### config.mk
export PLATFORM = asap7
export DESIGN_NAME = fb_vga_reader_flat
export DESIGN_NICKNAME = d
export VERILOG_FILES = /design/src/rtl/fb_pkg.sv /design/src/rtl/fb_vga_reader_if.sv /design/src/rtl/fb_delay_line.sv /design/src/rtl/fb_vga_reader.sv /design/src/flat_wrapper.sv
export SDC_FILE = /design/constraint.sdc
export NUM_CORES = 1
export LEC_CHECK = 0
export BUFFER_PORTS_ARGS = -buffer_cell BUFx2_ASAP7_75t_R
export CELL_PAD_IN_SITES_DETAIL_PLACEMENT = 1
export CELL_PAD_IN_SITES_GLOBAL_PLACEMENT = 1
export CORE_MARGIN = 2
export CORE_UTILIZATION = 41
export CORNER = TC
export DETAILED_ROUTE_END_ITERATION = 8
export PLACE_DENSITY_LB_ADDON = 0.1
export SETUP_SLACK_MARGIN = 30.0
export SKIP_LAST_GASP = 1
export SYNTH_ARGS = -nofsm -noshare
export SYNTH_HDL_FRONTEND = slang
export SYNTH_SLANG_ARGS = --single-unit
### constraint.sdc
# times in ps, capacitances in fF
create_clock -name clk -period 430 [get_ports clk]
set_clock_uncertainty 10 [all_clocks]
set_input_delay 64.5 -clock clk [delete_from_list [all_inputs] [get_ports clk]]
set_output_delay 64.5 -clock clk [all_outputs]
set_load 5 [all_outputs]
### src/rtl/fb_pkg.sv
// Frame-buffer constants shared by the writer and the VGA reader.
// The buffer holds 320x240 pixels of 12-bit 4:4:4 RGB, shown at 640x480 with 2x replication.
package fb_pkg;

  localparam int unsigned FB_W      = 320;
  localparam int unsigned FB_H      = 240;
  localparam int unsigned FB_ADDR_W = 17;
  localparam int unsigned FB_PIX_W  = 12;
  localparam int unsigned FB_WORDS  = FB_W * FB_H;
  localparam int unsigned VGA_ACT_W = 2 * FB_W;
  localparam int unsigned VGA_ACT_H = 2 * FB_H;

  // Timing side-band bundle that travels down the pipeline beside the pixel data.
  typedef struct packed {
    logic first;   // hcount == 0 && vcount == 0
    logic blank;
    logic vsync;
    logic hsync;
  } vga_ctl_t;

  // Syncs idle high and the screen is blanked while the pipeline is empty.
  localparam vga_ctl_t VGA_CTL_IDLE = '{first: 1'b0, blank: 1'b1, vsync: 1'b1, hsync: 1'b1};

endpackage

### src/rtl/fb_vga_reader_if.sv
// BRAM port B as seen by the frame-buffer reader: address and write enable out, data back.
interface fb_vga_reader_if #(
  parameter int unsigned ADDR_W = 17,
  parameter int unsigned PIX_W  = 12
) ();

  logic [ADDR_W-1:0] b_addr;
  logic              b_wr;
  logic [PIX_W-1:0]  b_dout;

  modport master (output b_addr, output b_wr, input b_dout);
  modport slave  (input b_addr, input b_wr, output b_dout);

endinterface

### src/rtl/fb_delay_line.sv
// Fixed-depth shift register that keeps the timing side-band aligned with the BRAM read.
module fb_delay_line #(
  parameter int unsigned      WIDTH     = 1,
  parameter int unsigned      DEPTH     = 1,
  parameter logic [WIDTH-1:0] RESET_VAL = '0
) (
  input  logic             clk,
  input  logic             reset,
  input  logic [WIDTH-1:0] d,
  output logic [WIDTH-1:0] q
);

  logic [WIDTH-1:0] stage [DEPTH];

  // NOTE: every stage is reset, not just the head: the tail drives outputs directly,
  // so a stale stage would leak a bogus sync edge out of reset.
  always_ff @(posedge clk) begin
    if (reset) begin
      for (int i = 0; i < int'(DEPTH); i++) stage[i] <= RESET_VAL;
    end else begin
      stage[0] <= d;
      for (int i = 1; i < int'(DEPTH); i++) stage[i] <= stage[i-1];
    end
  end

  assign q = stage[DEPTH-1];

endmodule

### src/rtl/fb_vga_reader.sv
// Read side of the frame buffer: display counters -> BRAM address -> RGB, with the
// syncs and blank delayed so they leave the block in step with the pixel they belong to.
module fb_vga_reader
  import fb_pkg::*;
#(
  parameter int unsigned      SRC_W     = FB_W,
  parameter int unsigned      SRC_H     = FB_H,
  parameter int unsigned      ADDR_W    = FB_ADDR_W,
  parameter int unsigned      PIX_W     = FB_PIX_W,
  parameter int unsigned      RD_LAT    = 1,
  parameter logic [PIX_W-1:0] BLANK_PIX = '0
) (
  input  logic             clk,
  input  logic             reset,
  input  logic [10:0]      hcount,
  input  logic [9:0]       vcount,
  input  logic             hsync_in,
  input  logic             vsync_in,
  input  logic             blank_in,
  fb_vga_reader_if.master  bram,
  output logic [PIX_W-1:0] pixel,
  output logic             hsync_out,
  output logic             vsync_out,
  output logic             blank_out,
  output logic             frame_start
);

  localparam int unsigned       LAT      = 2 + RD_LAT;
  localparam logic [10:0]       H_END    = 11'(2 * SRC_W);
  localparam logic [9:0]        V_END    = 10'(2 * SRC_H);
  localparam logic [ADDR_W-1:0] ROW_STEP = ADDR_W'(SRC_W);
  localparam logic [ADDR_W-1:0] ROW_LAST = ADDR_W'((SRC_H - 1) * SRC_W);

  logic              act;
  logic              line_end;
  logic [ADDR_W-1:0] row_base;
  logic [ADDR_W-1:0] row_base_next;
  logic [ADDR_W-1:0] addr_next;
  vga_ctl_t          ctl_in;
  vga_ctl_t          ctl_tap;

  assign bram.b_wr = 1'b0;

  // NOTE: every signal written here gets a value before any branch, so no latch can form.
  always_comb begin
    act           = (hcount < H_END) && (vcount < V_END);
    line_end      = (hcount == H_END - 11'd1);
    addr_next     = row_base + ADDR_W'(hcount[10:1]);
    row_base_next = row_base;
    if (vcount >= V_END) begin
      row_base_next = '0;
    end else if (line_end && vcount[0] && (vcount != V_END - 10'd1) && (row_base < ROW_LAST)) begin
      // Odd lines advance the base; even lines reuse it, which doubles every source row.
      row_base_next = row_base + ROW_STEP;
    end
  end

  // NOTE: state is updated with non-blocking assignments so every register samples
  // the pre-edge values of the others, independent of statement order.
  always_ff @(posedge clk) begin
    if (reset) begin
      row_base    <= '0;
      bram.b_addr <= '0;
    end else begin
      row_base <= row_base_next;
      if (act) bram.b_addr <= addr_next;
    end
  end

  always_comb begin
    ctl_in       = VGA_CTL_IDLE;
    ctl_in.first = (hcount == 11'd0) && (vcount == 10'd0);
    ctl_in.blank = blank_in;
    ctl_in.vsync = vsync_in;
    ctl_in.hsync = hsync_in;
  end

  // Address register plus the BRAM read; the output register below is the last stage.
  fb_delay_line #(
    .WIDTH    ($bits(vga_ctl_t)),
    .DEPTH    (LAT - 1),
    .RESET_VAL(VGA_CTL_IDLE)
  ) u_ctl_dly (
    .clk  (clk),
    .reset(reset),
    .d    (ctl_in),
    .q    (ctl_tap)
  );

  always_ff @(posedge clk) begin
    if (reset) begin
      pixel       <= BLANK_PIX;
      hsync_out   <= VGA_CTL_IDLE.hsync;
      vsync_out   <= VGA_CTL_IDLE.vsync;
      blank_out   <= VGA_CTL_IDLE.blank;
      frame_start <= VGA_CTL_IDLE.first;
    end else begin
      pixel       <= ctl_tap.blank ? BLANK_PIX : bram.b_dout;
      hsync_out   <= ctl_tap.hsync;
      vsync_out   <= ctl_tap.vsync;
      blank_out   <= ctl_tap.blank;
      frame_start <= ctl_tap.first;
    end
  end

endmodule

### src/flat_wrapper.sv
// flat-port wrapper written by rule: the top's interface ports become plain ports
module fb_vga_reader_flat import fb_pkg::*;
#(
  parameter int unsigned      SRC_W     = FB_W,
  parameter int unsigned      SRC_H     = FB_H,
  parameter int unsigned      ADDR_W    = FB_ADDR_W,
  parameter int unsigned      PIX_W     = FB_PIX_W,
  parameter int unsigned      RD_LAT    = 1,
  parameter logic [PIX_W-1:0] BLANK_PIX = '0
)
  (clk, reset, hcount, vcount, hsync_in, vsync_in, blank_in, pixel, hsync_out, vsync_out, blank_out, frame_start, bram_b_addr, bram_b_wr, bram_b_dout);
  fb_vga_reader_if #(.ADDR_W(ADDR_W), .PIX_W(PIX_W)) bram_i ();
  input  logic clk;
  input  logic reset;
  input  logic [10:0] hcount;
  input  logic [9:0] vcount;
  input  logic hsync_in;
  input  logic vsync_in;
  input  logic blank_in;
  output logic [PIX_W-1:0] pixel;
  output logic hsync_out;
  output logic vsync_out;
  output logic blank_out;
  output logic frame_start;
  output wire logic [$bits(bram_i.b_addr)-1:0] bram_b_addr;
  output wire logic [$bits(bram_i.b_wr)-1:0] bram_b_wr;
  input wire logic [$bits(bram_i.b_dout)-1:0] bram_b_dout;
  assign bram_b_addr = bram_i.b_addr;
  assign bram_b_wr = bram_i.b_wr;
  assign bram_i.b_dout = bram_b_dout;
  fb_vga_reader #(.SRC_W(SRC_W), .SRC_H(SRC_H), .ADDR_W(ADDR_W), .PIX_W(PIX_W), .RD_LAT(RD_LAT), .BLANK_PIX(BLANK_PIX)) u_core (.clk(clk), .reset(reset), .hcount(hcount), .vcount(vcount), .hsync_in(hsync_in), .vsync_in(vsync_in), .blank_in(blank_in), .bram(bram_i), .pixel(pixel), .hsync_out(hsync_out), .vsync_out(vsync_out), .blank_out(blank_out), .frame_start(frame_start));
endmodule
==> results of run 1 <==
[state kept, by name, indices dropped and copies added, names as in the netlist]
| name | cells |
|---|---|
| u_core.vsync_out | 1 |
| u_core.u_ctl_dly.stage | 8 |
| u_core.hsync_out | 1 |
| u_core.blank_out | 1 |
| u_core.bram.b_addr | 17 |
| u_core.frame_start | 1 |
| u_core.row_base | 11 |
| u_core.pixel | 12 |
[worst min path at each step]
stage	start	endpoint	slack, ps	cells after the start
after global routing	vsync_in	u_core.u_ctl_dly.stage[0][1]	4	2
after global placement	u_core.u_ctl_dly.stage[0][0]	u_core.u_ctl_dly.stage[0][4]	36	1
after floorplan	u_core.u_ctl_dly.stage[0][4]	u_core.hsync_out	36	1
after CTS	bram_b_dout[2]	u_core.pixel[2]	0.09	2
final	vsync_in	u_core.u_ctl_dly.stage[0][1]	7	2
after detailed placement	u_core.u_ctl_dly.stage[0][1]	u_core.u_ctl_dly.stage[0][5]	37	1
[synthesized netlist by cell type (all sizes together) (2+ instances only)]
cell type	count
DFFHQN	52
INV	48
NAND2	20
AND3	16
NOR2	16
OA211	14
BUF	11
XNOR2	11
OA21	8
OR3	7
AND4	6
OR2	6
AND2	4
AO21	4
AOI21	4
MAJ	4
NOR3	4
OR4	3
OR5	3
XOR2	3
NAND3	2
[cell usage in the layout, fill, tap and decap left out, types with 2 or more instances in the layout]
| cell type | n |
|---|---|
| BUFx2 | 87 |
| DFFHQNx1 | 52 |
| INVx1 | 48 |
| NAND2x1 | 20 |
| AND3x1 | 15 |
| OA211x2 | 14 |
| NOR2x1 | 13 |
| OA21x2 | 8 |
| XNOR2x2 | 8 |
| OR3x1 | 7 |
| OR2x2 | 6 |
| AND2x2 | 4 |
| AND4x1 | 4 |
| NOR3x1 | 4 |
| AOI21x1 | 4 |
| MAJx2 | 4 |
| XOR2x2 | 3 |
| NOR2x2 | 3 |
| XNOR2x1 | 3 |
| OR4x1 | 3 |
| OR5x1 | 3 |
| AO21x1 | 3 |
| BUFx3 | 3 |
| NAND3x1 | 2 |
| AND4x2 | 2 |
[worst register-to-register path: cells and delay by family, from the launching register on]
kind,cells,stage delay (ps)
AND/OR/NAND/NOR,2,66
flip-flops,1,67
AO/OA/AOI/OAI,1,24
adder cells (fa/ha/maj),3,101
XOR/XNOR,1,33
buffers and inverters,1,26
[logic make-up after synthesis]
kind of cell,Yosys count
AND/OR/NAND/NOR,88
buffers and inverters,59
AO/OA/AOI/OAI,34
XOR/XNOR,14
flip-flops,52
adder cells (fa/ha/maj),5
other,1
[metal layers]
| layer | track usage | vias up |
|---|---|---|
| M1 | - | 968 |
| M2 | 0.102 | 1184 |
| M3 | 0.103 | 97 |
| M4 | 0.0149 | 57 |
| M5 | 0.0298 | 2 |
| M6 | 0 | 0 |
| M7 | 0 | - |
[area by class of cell]
class,count,area share
multi-input combinational,141,0.368
sequential,52,0.359
timing repair buffer,85,0.148
inverter,48,0.0497
tap,64,0.0442
clock buffer,6,0.0190
clock inverter,2,0.0107
tie,1,0.00104
[metrics by stage]
stage           util  cells  worst slack, ps  cell area (um2)
2_1_floorplan      -    253              108             33.7
3_3_place_gp   0.518    379             90.5             40.1
3_5_place_dp   0.518    379             88.1             40.1
4_1_cts        0.543    397             89.3             42.1
5_1_grt        0.545    399             80.9             42.2
6_report       0.545    399             89.4             42.2
[what timing repair did]
action	4_1_cts	5_1_grt
hold buffers	10	2
endpoints found under the setup margin	0	0
setup buffers	0	0
hold endpoints to repair	10	2
[where the power goes]
group          leakage [nW]  internal, mW  switching, mW
clock network          1.36        0.0389         0.0510
logic                  24.8        0.0147         0.0184
registers              11.5         0.146        0.00232
==> metrics.md, run 1 <==
| Metric | Value |
|---|---|
| Vias post-DR | 2308 |
| CP endpoint kind | flop |
| Core box area | slightly below 80 um2 |
| Die width | 13.1 um |
| # diodes | 0 |
| ANT nets after route | 0 |
| Sequential area share after synthesis | 0.450 |
| FF-to-FF setup slack | ~89 ps |
| Via/cell ratio | 5.78 |
| Share of cells above drive strength 1 | 0.442 |
| GRT Total Usage | 0.0513 |
| RD Place Congestion | between 0.5 and 0.6 |
| Cts bufs inserted | 5 |
| Worst hold-check path type | input port to flop |
| Register area | 15.2 um2 |
| Simple-gate area share of the yosys netlist | 0.255 |
| Dpl hpwl | ~580 um |
| Initial core utilization | 0.435 |
| Min Tclk post-route | 341 ps |
| LEAKAGE | about 38 nW |
| Largest family of logic cells by synthesized area | simple AND/OR/NAND/NOR gates |
| DIE HEIGHT | 13.1 um |
| R2r startpoint | u_core.row_base[6] |
| Flops & latches, synth | 52 |
| Clock transition at path regs | around 54 ps |
| Final global-route overflow total | 0 |
| Clk sinks | between 50 and 60 |
| Net Count, Synth | 292 |
| First-pass DRT Iterations | 3 |
| Startpoint Class | flop |
| First-pass GRT wire length | 1120 um |
| WP buf/inv | 1 |
| Max-cap viol count | 0 |
| Yosys top cell by area | DFFHQNx1 |
| Final hold viol count | 0 |
| RSZ-0062 raised after global routing | false |
| Max stage delay on crit path | 67 ps |
| Unique masters post-synth | 34 |
| M3 WL | 334 um |
| FFs w/ async S/R, synth | 0 |
| Critical path class | flop to flop |
| Nets | 373 |
| Final WL | around 710 um |
| Peak Freq | ~2900 MHz |
| DR WL/cell | between 1.5 and 2 um |
| H-tree depth | 2 |
| Syn Std Cell Area | approximately 34 um2 |
| Synth top area cells | DFFHQNx1 (45%), INVx1 (6.2%), NAND2x1 (5.2%), OA211x2 (4.8%), AND3x1 (3.9%) |
| Least-Margin Pin Slew | about 150 ps |
| Adder-cell share of the synthesized area | 0.0216 |
| TritonCTS clock tree | done |
| P&R area growth vs syn | 25.2% |
| Post-CTS Resized | 0 |
| Worst-Skew Late Latency | about 60 ps |
| Vias in the first global route | about 2300 |
| Avg Inst Size Synth | 0.133 um2 |
| Multi-input gate area in the final layout | 15.5 um2 |
| CP Depth | 8 |
| # IOs | 72 |
| Slew HR | 0.521 |
| Setup TNS | 0 ps |
| Hold WS | 7.36 ps |
| Drc violations | 0 |
| Port Buffers | 70 |
| R2r endpoint | u_core.bram.b_addr[16] |
| Largest net degree at the start of global routing | 19 |
| Die area | 171 um2 |
| Status | finished, final reports clean |
| Final Setup Violations | 0 |
| Syn Inst Count | 253 |
| Clock Tree Buf Depth | 2 |
| Arr. time, crit path | about 380 ps |
| CP Data Required Time | 467 ps |
| Worst r2r path cells | 8 |
| Crit Path Max Fanout | 7 |
| Slew Limit Fails | 0 |
| Final worst-path cycle share | 0.792 |
| Yosys warns | 1 |
| Launch point of the critical path | u_core.row_base[6] |
| Pwr Total | 0.271 mW |
| CP top delay family | adder cells |
| DR iter-0 viols | 38 |
| Rows | 32 |
| Most used cell, CP | MAJx2 |
| Peak VDD IR | between 1.5 and 2 mV |
| Routed length on M2 | 259 um |
| Compound-gate portion of the synthesized area | 0.116 |
| Xor/xnor share of the synthesized area | 0.0679 |
| Fill count | 580 |
| CP endpoint | u_core.bram.b_addr[16] |
| DR WL M4 | between 40 and 50 um |
| Worst path cell trace | INVx1, AND2x2, FAx1, MAJx2, MAJx2, OR3x1, XOR2x2, OA211x2 |
| Crit path max-delay cell type | DFFHQNx1 |
| Main flop type after synthesis | DFFHQNx1 |
| PwrDens | 6430 nW/um2 |
| CTS root buffer | BUFx2 |
| Top-area cell type share of the netlist area | 0.450 |
Note: power is estimated with default switching activity, not from simulation.
==> run 2: changes to the inputs <==
Clock period 430 ps to 350 ps, I/O delays scaled along.
==> metrics.md, run 2 (synthesis results as in run 1) <==
| Metric | Value |
|---|---|
| Final worst-path cycle share | 0.903 |
| Slew Limit Fails | 0 |
| Vias in the first global route | about 2300 |
| H-tree depth | 2 |
| DR WL/cell | ~1.7 um |
| Routed length on M2 | 268 um |
| Via/cell ratio | 5.70 |
| Dpl hpwl | 573 um |
| Sw frac | 0.272 |
| Max reg flops | 17 |
| Arr. time, crit path | 352 ps |
| First-pass GRT wire length | 1120 um |
| Rows | 32 |
| CP endpoint kind | flop |
| Final WL | between 700 and 800 um |
| Die width | 13.1 um |
| Status | finished, final reports clean |
| Drc violations | 0 |
| Min Tclk post-route | ~320 ps |
| Initial core utilization | 0.435 |
| Cell count of the worst hold path | 3 |
| Vias post-DR | ~2400 |
| Share of cells above drive strength 1 | 0.466 |
| Crit Path Max Fanout | 7 |
| # diodes | 0 |
| Clock Tree Buf Depth | 2 |
| Clock transition at path regs | 48 ps |
| Most frequent cells in the layout | BUFx2 (90), DFFHQNx1 (52), INVx1 (47) |
| PwrDens | 7100 nW/um2 |
| Least-Margin Pin Slew | 153 ps |
| LEAKAGE | between 30 and 40 nW |
| Final Setup Violations | 0 |
| Peak Freq | 3170 MHz |
| Final hold viol count | 0 |
| DR iter-0 viols | 36 |
| Critical path class | flop to flop |
| Min-Delay Endpoint | u_core.u_ctl_dly.stage[0][3] |
| DIE HEIGHT | 13.1 um |
| R2r endpoint | u_core.bram.b_addr[15] |
| ANT nets after route | 0 |
| Worst hold-check path type | input port to flop |
| TritonCTS clock tree | done |
| CP Data Required Time | 386 ps |
| RSZ-0062 raised after global routing | true |
| P&R area growth vs syn | 26.8% |
| First-pass DRT Iterations | 4 |
| Int Power | 0.221 mW |
| Nets | 386 |
| M3 WL | 327 um |
| Logic pwr share | 0.136 |
| GRT Total Usage | 0.0512 |
| Sequential Power Share | 0.599 |
| Largest net degree at the start of global routing | 24 |
| Slew HR | 0.523 |
| Setup TNS | 0 ps |
| Cts bufs inserted | 5 |
| Max-cap viol count | 0 |
| Final global-route overflow total | 0 |
| R2r startpoint | u_core.row_base[7] |
| Worst r2r path cells | 7 |
| Final cell count without fillers | 412 |
| DR WL M4 | 39 um |
| Reg with most FFs | u_core.bram.b_addr |
| Min-delay src | hcount[2] |
| # IOs | slightly above 70 |
| Peak VDD IR | 2.10 mV |
| RD Place Congestion | 0.574 |
| Worst-Skew Late Latency | 58 ps |
| CTS root buffer | BUFx2 |
| Die area | 171 um2 |
| Leading cell type in the layout, fill and taps excluded | BUFx2 |
| Port Buffers | 70 |
| Core box area | 77.4 um2 |
| Clk sinks | 52 |
| Fill count | 601 |
| Net Switching | 0.0827 mW |
| FF-to-FF setup slack | around 34 ps |
| Top flop regs | u_core.bram.b_addr: 17 flops, u_core.pixel: 12 flops, u_core.row_base: 11 flops |
| Placed cells | 381 |
| Startpoint Class | flop |
| Clock power share | 0.264 |
==> run 2: cell types whose count changed in the layout (fill, tap and decap cells not counted), sizes merged <==
cell	change
BUF	+13
CKINVDC	-1
INV	+1
==> run 2: area by class of cell <==
| cell class | instances | area (um2) | area share |
|---|---|---|---|
| clock buffers | 6 | 0.481 | 0.0112 |
| clock inverters | 2 | 0.175 | 0.00409 |
| inverters | 48 | 2.11 | 0.0494 |
| multi-input cells | 141 | 15.6 | 0.365 |
| flip-flops and latches | 52 | 15.2 | 0.354 |
| well taps | 64 | 1.87 | 0.0436 |
| tie cells | 1 | 0.0437 | 0.00102 |
| repair buffers | 98 | 7.33 | 0.171 |
==> run 2: repair_timing <==
| action | CTS | global route |
|---|---|---|
| endpoints found under the hold margin | 15 | 0 |
| setup buffers | 3 | 5 |
| gates resized for setup | 0 | 1 |
| endpoints found under the setup margin | 2 | 2 |
| pin swaps | 2 | 5 |
| hold buffers | 15 | 0 |
==> run 2: how the worst max path moves through the flow <==
stage                  startpoint                     end  slack, ps  cells past startpoint
6_report       u_core.row_base[7]  u_core.bram.b_addr[15]         34                      7
3_5_place_dp            hcount[7]  u_core.bram.b_addr[16]         20                      8
4_1_cts        u_core.row_base[6]  u_core.bram.b_addr[15]         30                      8
3_3_place_gp            hcount[7]  u_core.bram.b_addr[16]         23                      8
2_1_floorplan  u_core.row_base[6]  u_core.bram.b_addr[16]         32                      8
5_1_grt        u_core.row_base[7]  u_core.bram.b_addr[16]         24                      7
==> run 2: layer usage <==
metal  vias to the layer above  GRT usage  part of all wire
M7                           -          0                 0
M6                           0          0                 0
M5                           0     0.0272              0.10
M4                          55     0.0156             0.055
M3                          89      0.104              0.46
M2                        1213      0.102              0.38
M1                         993          -                 -
==> run 2: power groups by stage <==
stage | Sequential (mW) | Clock (mW) | Combinational [mW]
2_1_floorplan | 0.190 | 0 | 0.0239
3_3_place_gp | 0.190 | 0 | 0.0387
3_5_place_dp | 0.190 | 0 | 0.0390
4_1_cts | 0.182 | 0.0822 | 0.0420
5_1_grt | 0.183 | 0.0867 | 0.0438
6_report | 0.182 | 0.0803 | 0.0415
==> run 2: worst max-delay path: stages, from the launching register on <==
cell and delay, ps:
DFFHQNx1 63, INVx1 28, FAx1 36, MAJx2 39, MAJx2 37, OR3x1 36, XOR2x2 35, AO21x1 18
==> run 2: stage by stage <==
| step | worst slack (ps) | power (mW) | area [um2] | hold WS [ps] | util |
|---|---|---|---|---|---|
| floorplan | 32.4 | 0.214 | 33.7 | 35.7 | - |
| global placement | 22.7 | 0.229 | 40.3 | 35.8 | 0.520 |
| detailed placement | 20.3 | 0.229 | 40.3 | 36.2 | 0.520 |
| CTS | 30.4 | 0.306 | 42.3 | 3.45 | 0.546 |
| global route | 24.3 | 0.313 | 42.8 | 1.46 | 0.552 |
| finish | 34.1 | 0.304 | 42.8 | 5.96 | 0.552 |
==> run 3: changes to the inputs <==
Settings changed: CELL_PAD_IN_SITES_DETAIL_PLACEMENT 1 to 0.
==> metrics.md, run 3 (synthesis results as in run 1) <==
| Metric | Value |
|---|---|
| Status | finished, final reports clean |
| Drc violations | 0 |
| TritonCTS clock tree | done |
| Critical path class | flop to flop |
| Slew Limit Fails | 0 |
| Final worst-path cycle share | 0.891 |
| Final global-route overflow total | 0 |
| Top flop regs | u_core.bram.b_addr: 17 flops, u_core.pixel: 12 flops, u_core.row_base: 11 flops |
| Cell count of the worst hold path | 3 |
| Die area | roughly 170 um2 |
| H-tree depth | 2 |
| GRT Total Usage | 0.0488 |
| Placed instance area | 40.3 um2 |
| Startpoint Class | flop |
| Reg with most FFs | u_core.bram.b_addr |
| Dpl hpwl | 532 um |
| First-pass GRT wire length | 1060 um |
| Clock Tree Buf Depth | 2 |
| Core box area | 77.4 um2 |
| LEAKAGE | 40.1 nW |
| Fin area | 43.5 um2 |
| Routed length on M2 | 262 um |
| Sw frac | 0.266 |
| RSZ-0062 raised after global routing | false |
| Min Tclk post-route | 312 ps |
| DR iter-0 viols | 52 |
| Max reg flops | 17 |
| Final WL | 675 um |
| Setup TNS | 0 ps |
| CTS root buffer | BUFx2 |
| Worst hold-check path type | input port to flop |
| Worst r2r path cells | 8 |
| ANT nets after route | 0 |
| Via/cell ratio | 5.69 |
| DIE HEIGHT | around 13 um |
| Net Switching | 0.0891 mW |
| M3 WL | 305 um |
| Rows | 32 |
| Peak Freq | 3210 MHz |
| Final Setup Violations | 0 |
| Logic pwr share | 0.124 |
| Slew HR | 0.524 |
| Leading cell type in the layout, fill and taps excluded | BUFx2 |
| R2r startpoint | u_core.row_base[6] |
| Setup ws final | 38.3 ps |
| Sequential Power Share | 0.543 |
| CP Data Required Time | 389 ps |
| Nets | between 300 and 400 |
| PwrDens | 7710 nW/um2 |
| Vias post-DR | between 2000 and 2500 |
| Pwr Total | 0.335 mW |
| Die width | 13.1 um |
| First-pass DRT Iterations | 3 |
| Clk sinks | 52 |
| Cts bufs inserted | 5 |
| Least-Margin Pin Slew | 152 ps |
| Most frequent cells in the layout | BUFx2 (91), DFFHQNx1 (52), INVx1 (46) |
| Share of cells above drive strength 1 | 0.470 |
| Vias in the first global route | 2206 |
| # diodes | 0 |
| # IOs | 72 |
| Clock transition at path regs | 56 ps |
| Crit Path Max Fanout | 7 |
| FF-to-FF setup slack | 38 ps |
| RD Place Congestion | approximately 0.57 |
| P&R area growth vs syn | 28.9% |
| Port Buffers | 70 |
| DR WL M4 | 35 um |
| Min-delay src | bram_b_dout[0] |
| Final hold viol count | 0 |
| Highest routed layer | M5 |
| Arr. time, crit path | ~350 ps |
| DR WL/cell | 1.63 um |
| Clock power share | 0.333 |
| Min-Delay Endpoint | u_core.pixel[0] |
| Worst-Skew Late Latency | 63 ps |
| Largest net degree at the start of global routing | 24 |
| Peak VDD IR | approximately 2.5 mV |
| Pre-CTS setup slack | 21.5 ps |
| Initial core utilization | 0.435 |
| CP endpoint kind | flop |
| R2r endpoint | u_core.bram.b_addr[16] |
| Max-cap viol count | 0 |
| Int Power | 0.246 mW |
## run 3: repair_timing
| action | 4_1_cts | 5_1_grt |
|---|---|---|
| setup buffers | 6 | 2 |
| setup endpoints to repair | 2 | 2 |
| cloned | 0 | 0 |
| resized for setup | 1 | 1 |
| pin swaps | 4 | 3 |
| hold buffers | 15 | 1 |
| endpoints found under the hold margin | 15 | 1 |
## run 3: worst max path at each step
stage	depth (start not counted)	slack, ps	from	endpoint
finish	8	38	u_core.row_base[6]	u_core.bram.b_addr[16]
global route	8	30	u_core.row_base[6]	u_core.bram.b_addr[16]
CTS	7	31	u_core.row_base[7]	u_core.bram.b_addr[16]
detailed placement	8	22	hcount[7]	u_core.bram.b_addr[16]
global placement	8	23	hcount[7]	u_core.bram.b_addr[16]
floorplan	8	32	u_core.row_base[6]	u_core.bram.b_addr[16]
## run 3: per-stage QoR
stage               utilization  hold slack, ps  cells
floorplan                     -            35.7    253
global route              0.561          0.0593    413
CTS                       0.558            1.67    410
detailed placement        0.520            35.9    381
global placement          0.520            35.8    381
finish                    0.561            3.30    413
## run 3: layout make-up
type,count,area (um2)
Clock buffer,6,0.802
Clock inverter,2,0.452
Fill cell,462,34.0
Inverter,48,2.13
Multi-Input combinational cell,141,15.6
Sequential cell,52,15.2
Tap cell,64,1.87
Tie cell,1,0.0437
Timing Repair Buffer,99,7.41
## run 3: metal layers
layer  global-route usage  up-vias
M6                      0        0
M5                 0.0284        0
M2                 0.0995     1214
M1                      -      995
M4                 0.0161       52
M3                 0.0951       87
M7                      0        -
## run 3: power groups by stage
stage	clock [mW]	combinational [mW]	sequential, mW
after CTS	0.113	0.0418	0.182
after global placement	0	0.0387	0.190
after global routing	0.118	0.0438	0.183
after floorplan	0	0.0239	0.190
after detailed placement	0	0.0388	0.190
final	0.111	0.0416	0.182
## run 3: critical path, cell delays in order, from the launching register on
cell and delay [ps]:
DFFHQNx1 67, INVx2 15, AND2x4 21, FAx1 23
MAJx2 35, MAJx2 37, OR3x1 34, XOR2x2 33
OA211x2 24
